This run uses the IHP SG13G2 PDK with a modified .lib file. The gates' delay, capacitance and power values were changed, so the results differ from those of the original IHP SG13G2. The other PDK files (.lef, .gds, wire RC) are unchanged.

## config.mk

```make
export PLATFORM = ihp-sg13g2
export DESIGN_NAME = sync_fifo_rd_adapter
export DESIGN_NICKNAME = d
export VERILOG_FILES = /design/src/rtl/sync_fifo_pkg.sv /design/src/rtl/rd_skid_buf.sv /design/src/rtl/sync_fifo_rd_adapter.sv
export SDC_FILE = /design/constraint.sdc
export NUM_CORES = 1
export LEC_CHECK = 0
export ABC_AREA = 1
export ABC_CLOCK_PERIOD_IN_PS = 900
export BUFFER_PORTS_ARGS = -buffer_cell sg13g2_buf_2
export CORE_AREA = 25 25 88 91
export DETAILED_ROUTE_END_ITERATION = 10
export DIE_AREA = 0 0 113 116
export LIB_FILES = /design/modified/sg13g2_stdcell_typ_1p20V_25C.lib
export PLACE_DENSITY_LB_ADDON = 0.05
export RECOVER_POWER = 50
export REMOVE_ABC_BUFFERS = 1
export SYNTH_ARGS = -nofsm -noshare
export SYNTH_HDL_FRONTEND = slang
export SYNTH_SLANG_ARGS = --single-unit
```

## constraint.sdc

```tcl
create_clock -name clk -period 0.9 [get_ports clk]
set_input_delay 0.18 -clock clk [delete_from_list [all_inputs] [get_ports clk]]
set_output_delay 0.18 -clock clk [all_outputs]
set_load 0.1 [all_outputs]
```

## src/rtl/sync_fifo_pkg.sv

```systemverilog
// Shared constants and helpers for the synchronous FIFO and its read-side adapter.
package sync_fifo_pkg;

  // Number of beats the read adapter can hold (head + skid).
  localparam int ADP_BUF_DEPTH = 2;

  // Width of the adapter's occupancy counter (holds 0..2).
  localparam int ADP_CNT_W = 2;

  typedef logic [ADP_CNT_W-1:0] buf_cnt_t;

  // True when one more FIFO read can be issued without overrunning the buffer.
  // The sum is formed at 3 bits; pop implies cnt >= 1, so it cannot underflow.
  function automatic logic adp_credit_ok(input buf_cnt_t cnt, input logic inflight,
                                         input logic pop);
    logic [2:0] committed;
    committed = {1'b0, cnt} + {2'b00, inflight} - {2'b00, pop};
    return committed < 3'(ADP_BUF_DEPTH);
  endfunction

endpackage

```

## src/rtl/rd_skid_buf.sv

```systemverilog
// Two-entry head/skid output buffer for the FIFO read adapter.
// 'cap' writes cap_data into the next free slot, 'pop' retires head.
module rd_skid_buf
  import sync_fifo_pkg::*;
#(
  parameter int WIDTH = 8
) (
  input  logic             clk,
  input  logic             rst_n,
  input  logic             cap,
  input  logic [WIDTH-1:0] cap_data,
  input  logic             pop,
  output logic [WIDTH-1:0] head,
  output buf_cnt_t         buf_cnt
);

  logic [WIDTH-1:0] head_reg, head_next;
  logic [WIDTH-1:0] skid_reg, skid_next;
  buf_cnt_t         cnt_reg, cnt_next;

  // Next-state for the buffer: head is always the oldest beat, skid the younger one.
  always_comb begin
    head_next = head_reg;
    skid_next = skid_reg;
    cnt_next  = cnt_reg;
    case ({cap, pop})
      2'b10: begin
        if (cnt_reg == '0) head_next = cap_data;
        else               skid_next = cap_data;
        cnt_next = cnt_reg + 2'd1;
      end
      2'b01: begin
        head_next = skid_reg;
        cnt_next  = cnt_reg - 2'd1;
      end
      2'b11: begin
        // Occupancy is unchanged; the new beat lands behind whatever remains.
        if (cnt_reg == 2'd1) begin
          head_next = cap_data;
        end else begin
          head_next = skid_reg;
          skid_next = cap_data;
        end
      end
      default: ;
    endcase
  end

  // Buffer registers; contents are discarded immediately on reset.
  always_ff @(posedge clk or negedge rst_n) begin
    if (!rst_n) begin
      head_reg <= '0;
      skid_reg <= '0;
      cnt_reg  <= '0;
    end else begin
      head_reg <= head_next;
      skid_reg <= skid_next;
      cnt_reg  <= cnt_next;
    end
  end

  assign head    = head_reg;
  assign buf_cnt = cnt_reg;

endmodule

```

## src/rtl/sync_fifo_rd_adapter.sv

```systemverilog
// Read-side adapter for sync_fifo: turns rd_en/empty/registered rd_data into a
// valid/ready stream, hiding the one-cycle read latency at full throughput.
module sync_fifo_rd_adapter
  import sync_fifo_pkg::*;
#(
  parameter int WIDTH = 8
) (
  input  logic             clk,
  input  logic             rst_n,
  output logic             fifo_rd_en,
  input  logic             fifo_empty,
  input  logic [WIDTH-1:0] fifo_rd_data,
  output logic             m_valid,
  output logic [WIDTH-1:0] m_data,
  input  logic             m_ready,
  output logic             busy
);

  logic             inflight_reg;
  logic             pop;
  buf_cnt_t         buf_cnt;
  logic [WIDTH-1:0] head;

  assign m_valid = (buf_cnt != '0);
  assign pop     = m_valid && m_ready;

  // A read is issued only if its data is guaranteed a slot when it returns;
  // pop frees a slot in the same cycle so streaming has no bubbles.
  assign fifo_rd_en = !fifo_empty && adp_credit_ok(buf_cnt, inflight_reg, pop);

  // Remember that a read was issued; its data arrives on fifo_rd_data next cycle.
  always_ff @(posedge clk or negedge rst_n) begin
    if (!rst_n) inflight_reg <= 1'b0;
    else        inflight_reg <= fifo_rd_en;
  end

  rd_skid_buf #(
    .WIDTH(WIDTH)
  ) u_buf (
    .clk      (clk),
    .rst_n    (rst_n),
    .cap      (inflight_reg),
    .cap_data (fifo_rd_data),
    .pop      (pop),
    .head     (head),
    .buf_cnt  (buf_cnt)
  );

  assign m_data = head;
  assign busy   = m_valid || inflight_reg;

endmodule
```

## ihp-sg13g2_excerpts/config.mk

```make
# Some lines of ihp-sg13g2/config.mk
# The design's config.mk overrides what is set with ?=.
export DONT_USE_CELLS += \
sg13g2_lgcp_1 \
sg13g2_sighold \
sg13g2_slgcp_1 \
sg13g2_dfrbp_2
export IO_PLACER_V ?= Metal2
export IO_PLACER_H ?= Metal3
export CORE_MARGIN ?= 17.5
export PLACE_DENSITY ?= 0.65
export MIN_ROUTING_LAYER    ?= Metal2
export MAX_ROUTING_LAYER    ?= Metal5
```

## ihp-sg13g2_excerpts/tech.lef

```lef
# Some lines of ihp-sg13g2/lef/sg13g2_tech.lef
LAYER Metal2
  TYPE ROUTING ;
  DIRECTION VERTICAL ;
  PITCH 0.48 ;
  WIDTH 0.20 ;
END Metal2
LAYER Metal3
  TYPE ROUTING ;
  DIRECTION HORIZONTAL ;
  PITCH 0.42 ;
  WIDTH 0.20 ;
END Metal3
LAYER Metal4
  TYPE ROUTING ;
  DIRECTION VERTICAL ;
  PITCH 0.48 ;
  WIDTH 0.20 ;
END Metal4
LAYER Metal5
  TYPE ROUTING ;
  DIRECTION HORIZONTAL ;
  PITCH 0.42 ;
  WIDTH 0.20 ;
END Metal5
# Some lines of ihp-sg13g2/lef/sg13g2_stdcell.lef
SITE CoreSite
  CLASS CORE ;
  SIZE 0.48 BY 3.78 ;
END CoreSite
```

## ihp-sg13g2_excerpts/setRC.tcl

```tcl
# Some lines of ihp-sg13g2/setRC.tcl
# Resistance in kohm and capacitance in pF, per um of wire. Final timing uses extracted values instead.
set_layer_rc -layer Metal2 -resistance 2.53519E-03 -capacitance 1.69121E-04
set_layer_rc -layer Metal3 -resistance 1.54329E-03 -capacitance 1.82832E-04
set_layer_rc -layer Metal4 -resistance 6.31424E-04 -capacitance 1.66454E-04
set_layer_rc -layer Metal5 -resistance 6.84051E-04 -capacitance 8.57431E-05
set_wire_rc -signal -resistance 2.07259E-03 -capacitance 1.73072E-04
set_wire_rc -clock -resistance 2.48603E-03 -capacitance 1.44812E-04
```

## ihp-sg13g2_excerpts/modified/cells.lib

```liberty
/* Modified .lib (not the original IHP SG13G2 values) */
/* Excerpt of the modified library that the flow read. It holds, for a selection of cell families,
   the type with the most instances after synthesis. It also covers part of the worst setup path
   after layout. Some of that path's arcs have their delay table, with only the index points near
   the path's slews and loads. Of an arc's conditions, only those that set its delay on the path are
   kept. The other tables are samples, cut to their first index points. Other cells, attributes and
   tables are omitted. */
/* /design/modified/sg13g2_stdcell_typ_1p20V_25C.lib (modified) */
library (sg13g2_stdcell_typ_1p20V_25C) {
  delay_model : table_lookup;
  capacitive_load_unit (1,pf);
  leakage_power_unit : "1pW";
  time_unit : "1ns";
  voltage_unit : "1V";
  nom_voltage : 1.2;
  power_lut_template (POWER_7x7ds1) {
    variable_1 : input_transition_time;
    variable_2 : total_output_net_capacitance;
  }
  lu_table_template (TIMING_DELAY_7x7ds1) {
    variable_1 : input_net_transition;
    variable_2 : total_output_net_capacitance;
  }
  power_lut_template (passive_POWER_7x1ds1) {
    variable_1 : input_transition_time;
  }
  cell (sg13g2_a21oi_1) {
    area : 9.072;
    cell_leakage_power : 57.2385;
    pin (Y) {
      direction : "output";
      function : "!((A1*A2)+B1)";
    }
    pin (A1) {
      direction : "input";
      capacitance : 0.00265225;
    }
    pin (A2) {
      direction : "input";
      capacitance : 0.00268355;
    }
    pin (B1) {
      direction : "input";
      capacitance : 0.0025329;
    }
  }
  cell (sg13g2_a21oi_2) {
    area : 14.5152;
    pin (Y) {
      direction : "output";
      function : "!((A1*A2)+B1)";
      timing () {
        related_pin : "A1";
        timing_sense : negative_unate;
        timing_type : combinational;
        cell_fall (TIMING_DELAY_7x7ds1) {
          index_1 ("0.0186, 0.0966");
          index_2 ("0.001, 0.0468");
          values ( \
            "0.0382602, 0.141647", \
            "0.0675473, 0.1862" \
          );
        }
      }
      timing () {
        related_pin : "B1";
        timing_sense : negative_unate;
        timing_type : combinational;
        when : "(A1 * !A2)";
        cell_rise (TIMING_DELAY_7x7ds1) {
          index_1 ("0.0186, 0.0966");
          index_2 ("0.001, 0.0468");
          values ( \
            "0.0426112, 0.18783", \
            "0.0700176, 0.22518" \
          );
        }
      }
    }
    pin (A1) {
      direction : "input";
      capacitance : 0.00511548;
    }
    pin (A2) {
      direction : "input";
      capacitance : 0.00535065;
    }
    pin (B1) {
      direction : "input";
      capacitance : 0.0049633;
    }
  }
  cell (sg13g2_buf_8) {
    area : 23.5872;
    cell_leakage_power : 353.272;
    pin (X) {
      direction : "output";
      function : "A";
      timing () {
        related_pin : "A";
        timing_sense : positive_unate;
        timing_type : combinational;
        cell_rise (TIMING_DELAY_7x7ds1) {
          index_1 ("0.0186, 0.0966");
          index_2 ("0.001, 0.1872");
          values ( \
            "0.0804534, 0.185344", \
            "0.134897, 0.241481" \
          );
        }
      }
    }
    pin (A) {
      direction : "input";
      capacitance : 0.00745223;
    }
  }
  cell (sg13g2_dfrbpq_1) {
    area : 48.9888;
    cell_leakage_power : 219.522;
    pin (Q) {
      direction : "output";
      function : "IQ";
    }
    pin (CLK) {
      direction : "input";
      capacitance : 0.00340671;
      internal_power () {
        rise_power (passive_POWER_7x1ds1) {
          index_1 ("0.0186, 0.0966, 0.174");
          values ( \
            "0.00729089, 0.00703593, 0.00705335" \
          );
        }
      }
    }
    pin (D) {
      direction : "input";
      capacitance : 0.00174613;
    }
    pin (RESET_B) {
      direction : "input";
      capacitance : 0.00625659;
    }
    ff (IQ,IQN) {
      clear : "RESET_B'";
      clocked_on : "CLK";
      next_state : "D";
    }
  }
  cell (sg13g2_dfrbpq_2) {
    area : 50.8032;
    pin (Q) {
      direction : "output";
      function : "IQ";
      timing () {
        related_pin : "CLK";
        timing_sense : non_unate;
        timing_type : rising_edge;
        cell_fall (TIMING_DELAY_7x7ds1) {
          index_1 ("0.0186, 0.0966");
          index_2 ("0.001, 0.0468");
          values ( \
            "0.193483, 0.265836", \
            "0.237073, 0.309342" \
          );
        }
      }
    }
    pin (CLK) {
      direction : "input";
      capacitance : 0.00341824;
    }
    pin (D) {
      direction : "input";
      capacitance : 0.00175063;
    }
    pin (RESET_B) {
      direction : "input";
      capacitance : 0.00631079;
    }
    ff (IQ,IQN) {
      clear : "RESET_B'";
      clocked_on : "CLK";
      next_state : "D";
    }
  }
  cell (sg13g2_inv_1) {
    area : 5.4432;
    cell_leakage_power : 45.9923;
    pin (Y) {
      direction : "output";
      function : "!(A)";
      internal_power () {
        related_pin : "A";
        rise_power (POWER_7x7ds1) {
          index_1 ("0.0186, 0.0966, 0.174");
          index_2 ("0.001, 0.0234");
          values ( \
            "0.000971757, 0.00124962", \
            "0.000971469, 0.00109494", \
            "0.0010889, 0.0010593" \
          );
        }
      }
    }
    pin (A) {
      direction : "input";
      capacitance : 0.00301082;
    }
  }
  cell (sg13g2_inv_4) {
    area : 10.8864;
    pin (Y) {
      direction : "output";
      function : "!(A)";
      timing () {
        related_pin : "A";
        timing_sense : negative_unate;
        timing_type : combinational;
        cell_rise (TIMING_DELAY_7x7ds1) {
          index_1 ("0.0186, 0.0966");
          index_2 ("0.001, 0.0936, 0.156");
          values ( \
            "0.0227256, 0.114797, 0.17383", \
            "0.0422498, 0.172481, 0.233798" \
          );
        }
      }
    }
    pin (A) {
      direction : "input";
      capacitance : 0.0117822;
    }
  }
  cell (sg13g2_nand2_1) {
    area : 7.2576;
    cell_leakage_power : 67.4338;
    pin (Y) {
      direction : "output";
      function : "!(A*B)";
      timing () {
        related_pin : "A";
        timing_sense : negative_unate;
        timing_type : combinational;
        cell_rise (TIMING_DELAY_7x7ds1) {
          index_1 ("0.0186, 0.0966");
          index_2 ("0.001, 0.0234");
          values ( \
            "0.0249898, 0.0955463", \
            "0.0480762, 0.142464" \
          );
        }
      }
      internal_power () {
        related_pin : "B";
        rise_power (POWER_7x7ds1) {
          index_1 ("0.0186, 0.0966, 0.174");
          index_2 ("0.001, 0.0234, 0.039");
          values ( \
            "0.0012468, 0.0013411, 0.00132532", \
            "0.00114929, 0.00125409, 0.00125741", \
            "0.00122365, 0.00121467, 0.00123839" \
          );
        }
      }
    }
    pin (A) {
      direction : "input";
      capacitance : 0.00297251;
    }
    pin (B) {
      direction : "input";
      capacitance : 0.00306746;
    }
  }
  cell (sg13g2_o21ai_1) {
    area : 9.072;
    cell_leakage_power : 83.5824;
    pin (Y) {
      direction : "output";
      function : "!((A1+A2)*B1)";
      timing () {
        related_pin : "A1";
        timing_sense : negative_unate;
        timing_type : combinational;
        cell_rise (TIMING_DELAY_7x7ds1) {
          index_1 ("0.0186, 0.0966");
          index_2 ("0.001, 0.0234, 0.039");
          values ( \
            "0.0842203, 0.28177, 0.41704", \
            "0.120139, 0.3226, 0.458227" \
          );
        }
      }
    }
    pin (A1) {
      direction : "input";
      capacitance : 0.00293325;
    }
    pin (A2) {
      direction : "input";
      capacitance : 0.00290632;
    }
    pin (B1) {
      direction : "input";
      capacitance : 0.00279238;
    }
  }
  cell (sg13g2_or2_1) {
    area : 9.072;
    cell_leakage_power : 67.788;
    pin (X) {
      direction : "output";
      function : "(A+B)";
      timing () {
        related_pin : "B";
        timing_sense : positive_unate;
        timing_type : combinational;
        cell_fall (TIMING_DELAY_7x7ds1) {
          index_1 ("0.0186, 0.0966");
          index_2 ("0.001, 0.0234");
          values ( \
            "0.151389, 0.265399", \
            "0.20764, 0.323173" \
          );
        }
      }
    }
    pin (A) {
      direction : "input";
      capacitance : 0.00281437;
    }
    pin (B) {
      direction : "input";
      capacitance : 0.00261872;
    }
  }
  cell (sg13g2_xnor2_1) {
    area : 14.5152;
    cell_leakage_power : 120.756;
    pin (Y) {
      direction : "output";
      function : "!(A^B)";
      timing () {
        related_pin : "A";
        timing_sense : non_unate;
        timing_type : combinational;
        cell_rise (TIMING_DELAY_7x7ds1) {
          index_1 ("0.0186, 0.0966");
          index_2 ("0.001, 0.0234, 0.039");
          values ( \
            "0.0603797, 0.206921, 0.306745", \
            "0.090951, 0.242627, 0.342856" \
          );
        }
      }
    }
    pin (A) {
      direction : "input";
      capacitance : 0.00713967;
    }
    pin (B) {
      direction : "input";
      capacitance : 0.00646215;
    }
  }
}
```

# results with the modified .lib
# Word level (Yosys, flattened, before mapping)
# Index checks and enable logic that the tools add are counted.
# W data, S select, Z words.
dict set report classes {
  add_sub_neg 4
  muxes 7
  magnitude_cmp 1
  n_eq_ne 7
  n_reduce_logical 11
}
# op count
set op_table {}
lappend op_table {{$mux W8} 4}
lappend op_table {{$pmux W8 S3} 1}
lappend op_table {{$pmux W8 S2} 1}
lappend op_table {{$reduce_bool A2 Y1} 3}
lappend op_table {{$eq A2 B1 Y1 const B} 2}
lappend op_table {{$eq A2 B2 Y1 const B} 2}
lappend op_table {{$ne A2 B2 Y1 const B} 2}
lappend op_table {{$pmux W2 S2} 1}
lappend op_table {{$add A2 B1 Y3} 1}
lappend op_table {{$lt A3 B2 Y1 const B} 1}
lappend op_table {{$reduce_and A3 Y1} 1}
lappend op_table {{$reduce_bool A3 Y1} 1}
lappend op_table {{$sub A3 B1 Y3} 1}
lappend op_table {{$add A2 B1 Y2 const B} 1}
lappend op_table {{$logic_and A1 B1 Y1} 2}
lappend op_table {{$logic_not A2 Y1} 1}
lappend op_table {{$ne A2 B1 Y1 const B} 1}
lappend op_table {{$reduce_and A2 Y1} 1}
lappend op_table {{$sub A2 B1 Y2 const B} 1}
lappend op_table {{$logic_not A1 Y1} 1}
lappend op_table {{$logic_or A1 B1 Y1} 1}
dict set report totals {
  input_bits 12
  regBits 19
}

# Depth between registers and ports, before layout
dict set report logic_depth {
  depth_word 5
  ltp_mapped 8
}

# Hierarchy
# Synthesis repeated with hierarchy kept, for this count alone.
dict set report hier_totals {
  hier_cells 132
  hier_area_um2 1845.2
}
# mod cells_each n_inst seq_area_each_um2 area_each_um2
set by_module_without_submodules {}
lappend by_module_without_submodules {rd_skid_buf 119 1 881.8 1700.1}
lappend by_module_without_submodules {sync_fifo_rd_adapter 13 1 49.0 145.2}

# Worst setup path before layout
# OpenSTA, ideal clock, no wires.
dict set report synth_path {
  path_kind {reg2reg}
  from {register u_buf.cnt_reg[1], in the netlist u_buf.buf_cnt[1]}
  to {register inflight_reg}
  setup_ns 0.394
  t_arrival_ns 1.361
  stages_incl_launch_ff 7
  synth_period_minus_slack_ns 1.755
  n_path_buf 1
  path_slack_ns -0.855
  required_ns 0.506
  cell_sequence {dfrbpq_1 > inv_2 > a21oi_2 > buf_8 > nand2_1 > nand2_1 > a21oi_1}
}
dict set report synth_between {
  elab_chain_cells 5
  word_cells_on_any_way 6
  classes_between {add/sub (2); order compare (1); reduce/logical (3)}
}
# element line
set synth_rtl {}
lappend synth_rtl {{start, declared} rd_skid_buf.sv:19} ;# buf_cnt_t cnt_reg, cnt_next;
lappend synth_rtl {{start signal, assigned} rd_skid_buf.sv:58} ;# cnt_reg <= cnt_next;
lappend synth_rtl {{parallel branches: the longest is 2 deep, another holds $add A2 B1 Y3} n/a}
lappend synth_rtl {{$sub A3 B1 Y3 *} sync_fifo_pkg.sv:17} ;# committed = {1'b0, cnt} + {2'b00, inflight} - {2'b00, pop};
lappend synth_rtl {{$lt A3 B2 Y1 *} sync_fifo_pkg.sv:18} ;# return committed < 3'(ADP_BUF_DEPTH);
lappend synth_rtl {{$logic_and A1 B1 Y1 *} sync_fifo_rd_adapter.sv:29} ;# assign fifo_rd_en = !fifo_empty && adp_credit_ok(buf_cnt, inflight_reg, pop);
lappend synth_rtl {{named net fifo_rd_en} sync_fifo_rd_adapter.sv:10} ;# output logic fifo_rd_en,
lappend synth_rtl {{end signal, assigned} sync_fifo_rd_adapter.sv:34} ;# else inflight_reg <= fifo_rd_en;
lappend synth_rtl {{end, declared} sync_fifo_rd_adapter.sv:19} ;# logic inflight_reg;
# Mark *: on every way through the listed nets, which the timed path passes.
# A chain may end at the register's enable or synchronous reset.

# Worst setup path in the final report
dict set report layout_path {
  from {register u_buf.cnt_reg[0], in the netlist u_buf.buf_cnt[0]}
  to {output fifo_rd_en}
}
dict set report layout_between {
  elab_chain_cells 5
  word_cells_on_any_way 6
  classes_between {add/sub (2); order compare (1); reduce/logical (3)}
}
# element line
set layout_rtl {}
lappend layout_rtl {{parallel branches: the longest is 2 deep, another holds $add A2 B1 Y3} n/a}
lappend layout_rtl {{$sub A3 B1 Y3 *} sync_fifo_pkg.sv:17}
lappend layout_rtl {{$lt A3 B2 Y1 *} sync_fifo_pkg.sv:18}
lappend layout_rtl {{$logic_and A1 B1 Y1 *} sync_fifo_rd_adapter.sv:29}
lappend layout_rtl {{end, declared} sync_fifo_rd_adapter.sv:10}
# Every way passes the cells marked *.

# Use of the excerpt's cells after synthesis
# lib_cell count total_area_um2
set synth_cells_by_type {}
lappend synth_cells_by_type {nand2_1 33 239.5}
lappend synth_cells_by_type {dfrbpq_1 19 930.8}
lappend synth_cells_by_type {inv_1 18 98.0}
lappend synth_cells_by_type {o21ai_1 10 90.7}
lappend synth_cells_by_type {buf_8 2 47.2}
lappend synth_cells_by_type {inv_4 2 21.8}
lappend synth_cells_by_type {a21oi_1 2 18.1}
lappend synth_cells_by_type {a21oi_2 1 14.5}
lappend synth_cells_by_type {xnor2_1 1 14.5}
lappend synth_cells_by_type {or2_1 1 9.1}
lappend synth_cells_by_type {{types not in the excerpt (4)} 32 330.2}
lappend synth_cells_by_type {total 121 1814.4}

# Worst setup path after layout, arc by arc
# Extracted parasitics: loads include the wires, and delays are computed at the effective capacitance, not at the whole load.
dict set report layout_launch {
  path_kind {reg2out}
  launch_clock_arrival_ns 0.2938
}
# lib_cell arc edge_in_out input_wire_delay_ns input_transition_ns load_pF arc_delay_ns t_out_ns
set layout_path_arcs {}
lappend layout_path_arcs {dfrbpq_2 {CLK -> Q} {rise -> fall} 0.0000 0.0938 0.0181 0.2624 0.5562}
lappend layout_path_arcs {inv_4 {A -> Y} {fall -> rise} 0.0002 0.0469 0.0295 0.0622 0.6186}
lappend layout_path_arcs {a21oi_2 {A1 -> Y} {rise -> fall} 0.0004 0.0556 0.0047 0.0612 0.6802}
lappend layout_path_arcs {or2_1 {B -> X} {fall -> fall} 0.0000 0.0423 0.0057 0.1925 0.8728}
lappend layout_path_arcs {a21oi_2 {B1 -> Y} {fall -> rise} 0.0000 0.0614 0.0118 0.0933 0.9661}
lappend layout_path_arcs {buf_8 {A -> X} {rise -> rise} 0.0001 0.0825 0.1041 0.1826 1.1488}
dict set report layout_capture {
  t_arrival_ns 1.1509
  required_ns 0.7200
  path_slack_ns -0.4309
}

# results with the modified .lib
==> metrics.md <==
| Metric | Value |
|---|---|
| Setup TNS | -5.997 ns |
| Worst slew pin tran | around 0.27 ns |
| I/O pins | 23 |
| Clock skew | 0.006275 ns |
| Violated checks | negative setup slack |
| Area Overhead vs Synth | 55.30% |
| Synth top area share | 51.30% |
| Number of max-cap violations | 0 |
| Maximum clock path buffer count | 2 |
| H-tree levels | 2 |
| Clock-pin slew on the worst setup and hold paths | 0.09 ns |
| Crit path required time | 0.72 ns |
| DIE WIDTH | 113 um |
| Clock root buffer | buf_2 |
| Capturing point of the worst reg2reg path | u_buf.head[1] |
| Hold buffer count at CTS | 0 |
| Total Routing Usage GR | 4.086% |
| Hold endpoint | u_buf.skid_reg[1] |
| Routed Antenna Nets | 0 |
| Hold_sp | fifo_rd_data[1] |
| CP Class | reg2out |
| Final Setup Violations | 22 |
| Inst Count DP | between 150 and 200 |
| Clk sinks | 19 |
| CTS tree | done |
| Final Util | 70.27% |
| Hold Crit Depth | 3 |
| Num CTS Buffers | 5 |
| Synth Area per Inst | 15.00 um2 |
| Switch share | 46.88% |
| Drt total wl | roughly 3800 um |
| Skew-Pair Late Insertion Delay | 0.29 ns |
| Internal Power | 0.002246 W |
| # DRC | 0 |
| Pre-CTS setup slack | -0.2633 ns |
| Part of the power in registers | 32.3% |
| Sequential fraction of the synthesis area | between 50 and 60% |
| Mapped Area | around 1800 um2 |
| Share of layout cells above drive strength 1 | 42.93% |
| Antenna cell count | 0 |
| WL/cell | between 15 and 20 um |
| 1st-iter DRT viols | 59 |
| Top cells by area, synth | dfrbpq_1 (51%), nand2_1 (13%), nand3_1 (10%) |
| Starting Density | 45.25% |
| Rel. slew slack | 89.09% |
| Critical Path AT | 1.15 ns |
| Vias/cell | slightly above 5 |
| Die height | 116 um |
| Fmax | 751.4 MHz |
| CP Capture Type | output pin |
| Dpl hpwl | between 2000 and 3000 um |
| Gate Count Post-Synth | 121 |
| Final Cycle Share | 147.9% |
| Pwr dens | 1500 nW/um2 |
| Final setup margin | -0.4309 ns |
| Tap cell count | 0 |
| Cells on worst reg2reg path | 8 |
| Largest net degree at the start of global routing | 9 |
| Synth Register Bits | 19 |
| Die area | 13110 um2 |
| Antenna violations before repair | 0 |
| Pre-antenna DRT Iters | 4 |
| Max-fanout violation count | 0 |
| Minimum clock period | 1.331 ns |
| Reg2reg start | u_buf.buf_cnt[0] |
| # fillers | 198 |
| P_sw | 0.001982 W |
| Cell variety after synth | 14 |
| First-pass GRT wire length | 5796 um |
| Hold Vio Cnt, Final | 0 |
| Placer Congestion | 0.4922 |
| Core box area | 4010 um2 |
| Vias in the first global route | 967 |
| Clock share of power | 7.2% |
| RSZ-0062 raised after global routing | yes |
| Critical path fanouts, max | 5 |
| Final net count | 204 |
| Via Count | 972 |
| Post-synth top area cell | dfrbpq_1 |
| I/O Buffers | 22 |
| Status | finished with violations |
| Yosys warns | 1 |
| Peak supply drop | just over 8 mV |
| Multi-input gate area | roughly 710 um2 |
| Class of the worst hold path | in2reg |
| Grt total ovfl | 0 |
| Num rows | 17 |
| Sequential cell area | around 950 um2 |
| Crit start category | register |
| Final Max Slew Viols | 0 |
| LEAKAGE | approximately 50 nW |
| Comb pwr share | about three fifths |
| Fin cells | 191 |
| Reg2Reg Setup Slack | -0.32 ns |
repair_timing:
action                                 4_1_cts  5_1_grt
pin swaps                                    6        6
setup buffers                               12       22
resized for setup                           55       16
endpoints found under the hold margin        0        0
gates cloned                                 0        0
setup endpoints to repair                   29       30
final cells by class:
class / count / share of cell area [%]
clock buffer: 6 / 2.125
inverter: 24 / 5.538
multi-input combinational: 75 / 25.24
sequential: 19 / 33.74
timing repair buffer: 67 / 33.35
synthesized netlist by cell type, drive strengths merged:
library cell,n
nand2,39
inv,24
nand3,21
dfrbpq,19
o21ai,10
a21oi,3
buf,3
or2,1
xnor2,1
critical path, stage by stage (launching register included):
cell	delay, ns
dfrbpq_2	0.26
inv_4	0.06
a21oi_2	0.06
or2_1	0.19
a21oi_2	0.09
buf_8	0.18
metrics by stage:
stage                     hold slack, ns  power, W  cell area (um2)
after floorplan                   0.2925  0.002564             1722
after global placement            0.3289  0.003034             2139
after detailed placement          0.3298  0.003048             2139
after CTS                         0.1282  0.003961             2635
after global routing              0.1288  0.004495             2818
final                             0.1603  0.004228             2818
cell usage in the layout (no fill, tap or decap):
| cell type | count |
|---|---|
| inv_4 | 4 |
| buf_2 | 24 |
| buf_8 | 7 |
| nand3_1 | 21 |
| inv_1 | 18 |
| inv_2 | 2 |
| dfrbpq_1 | 8 |
| a21oi_2 | 3 |
| nand2_1 | 17 |
| xnor2_1 | 1 |
| o21ai_1 | 10 |
| nand2_2 | 22 |
| or2_1 | 1 |
| buf_4 | 1 |
| buf_16 | 8 |
| dfrbpq_2 | 11 |
| buf_1 | 33 |
layer usage:
| metal | wire length, um | vias up | global-route usage (%) |
|---|---|---|---|
| Metal3 | 1608 | 16 | 6.607 |
| Metal1 | - | 530 | - |
| Metal2 | 2133 | 426 | 10.06 |
| Metal4 | 76 | 0 | 0 |
| Metal5 | 0 | - | 0 |
power groups by stage:
stage | Combinational (W) | Sequential [W] | Clock [W]
after floorplan | 0.000737 | 0.00183 | 0
after global routing | 0.00274 | 0.00140 | 0.000357
after global placement | 0.00177 | 0.00126 | 0
final | 0.00256 | 0.00137 | 0.000306
after detailed placement | 0.00178 | 0.00127 | 0
after CTS | 0.00231 | 0.00134 | 0.000313
how the worst max path moves through the flow:
stage                                start           end  slack [ns]  cells past startpoint
after floorplan           u_buf.buf_cnt[1]  inflight_reg       -0.79                      5
after global placement             m_ready    fifo_rd_en       -0.24                      5
after detailed placement           m_ready    fifo_rd_en       -0.26                      5
after CTS                 u_buf.buf_cnt[0]    fifo_rd_en       -0.44                      5
after global routing      u_buf.buf_cnt[0]    fifo_rd_en       -0.52                      5
final                     u_buf.buf_cnt[0]    fifo_rd_en       -0.43                      5
kinds of logic after synthesis:
| kind of cell | synth area share, % |
|---|---|
| xor gates and xnor gates | 0.8000 |
| AOI/OAI and AO/OA | 6.800 |
| DFF | 51.30 |
| and+or+nand+nor | 27.80 |
| buffers and inverters | 13.30 |
Note: power is estimated with default switching activity, not from simulation.
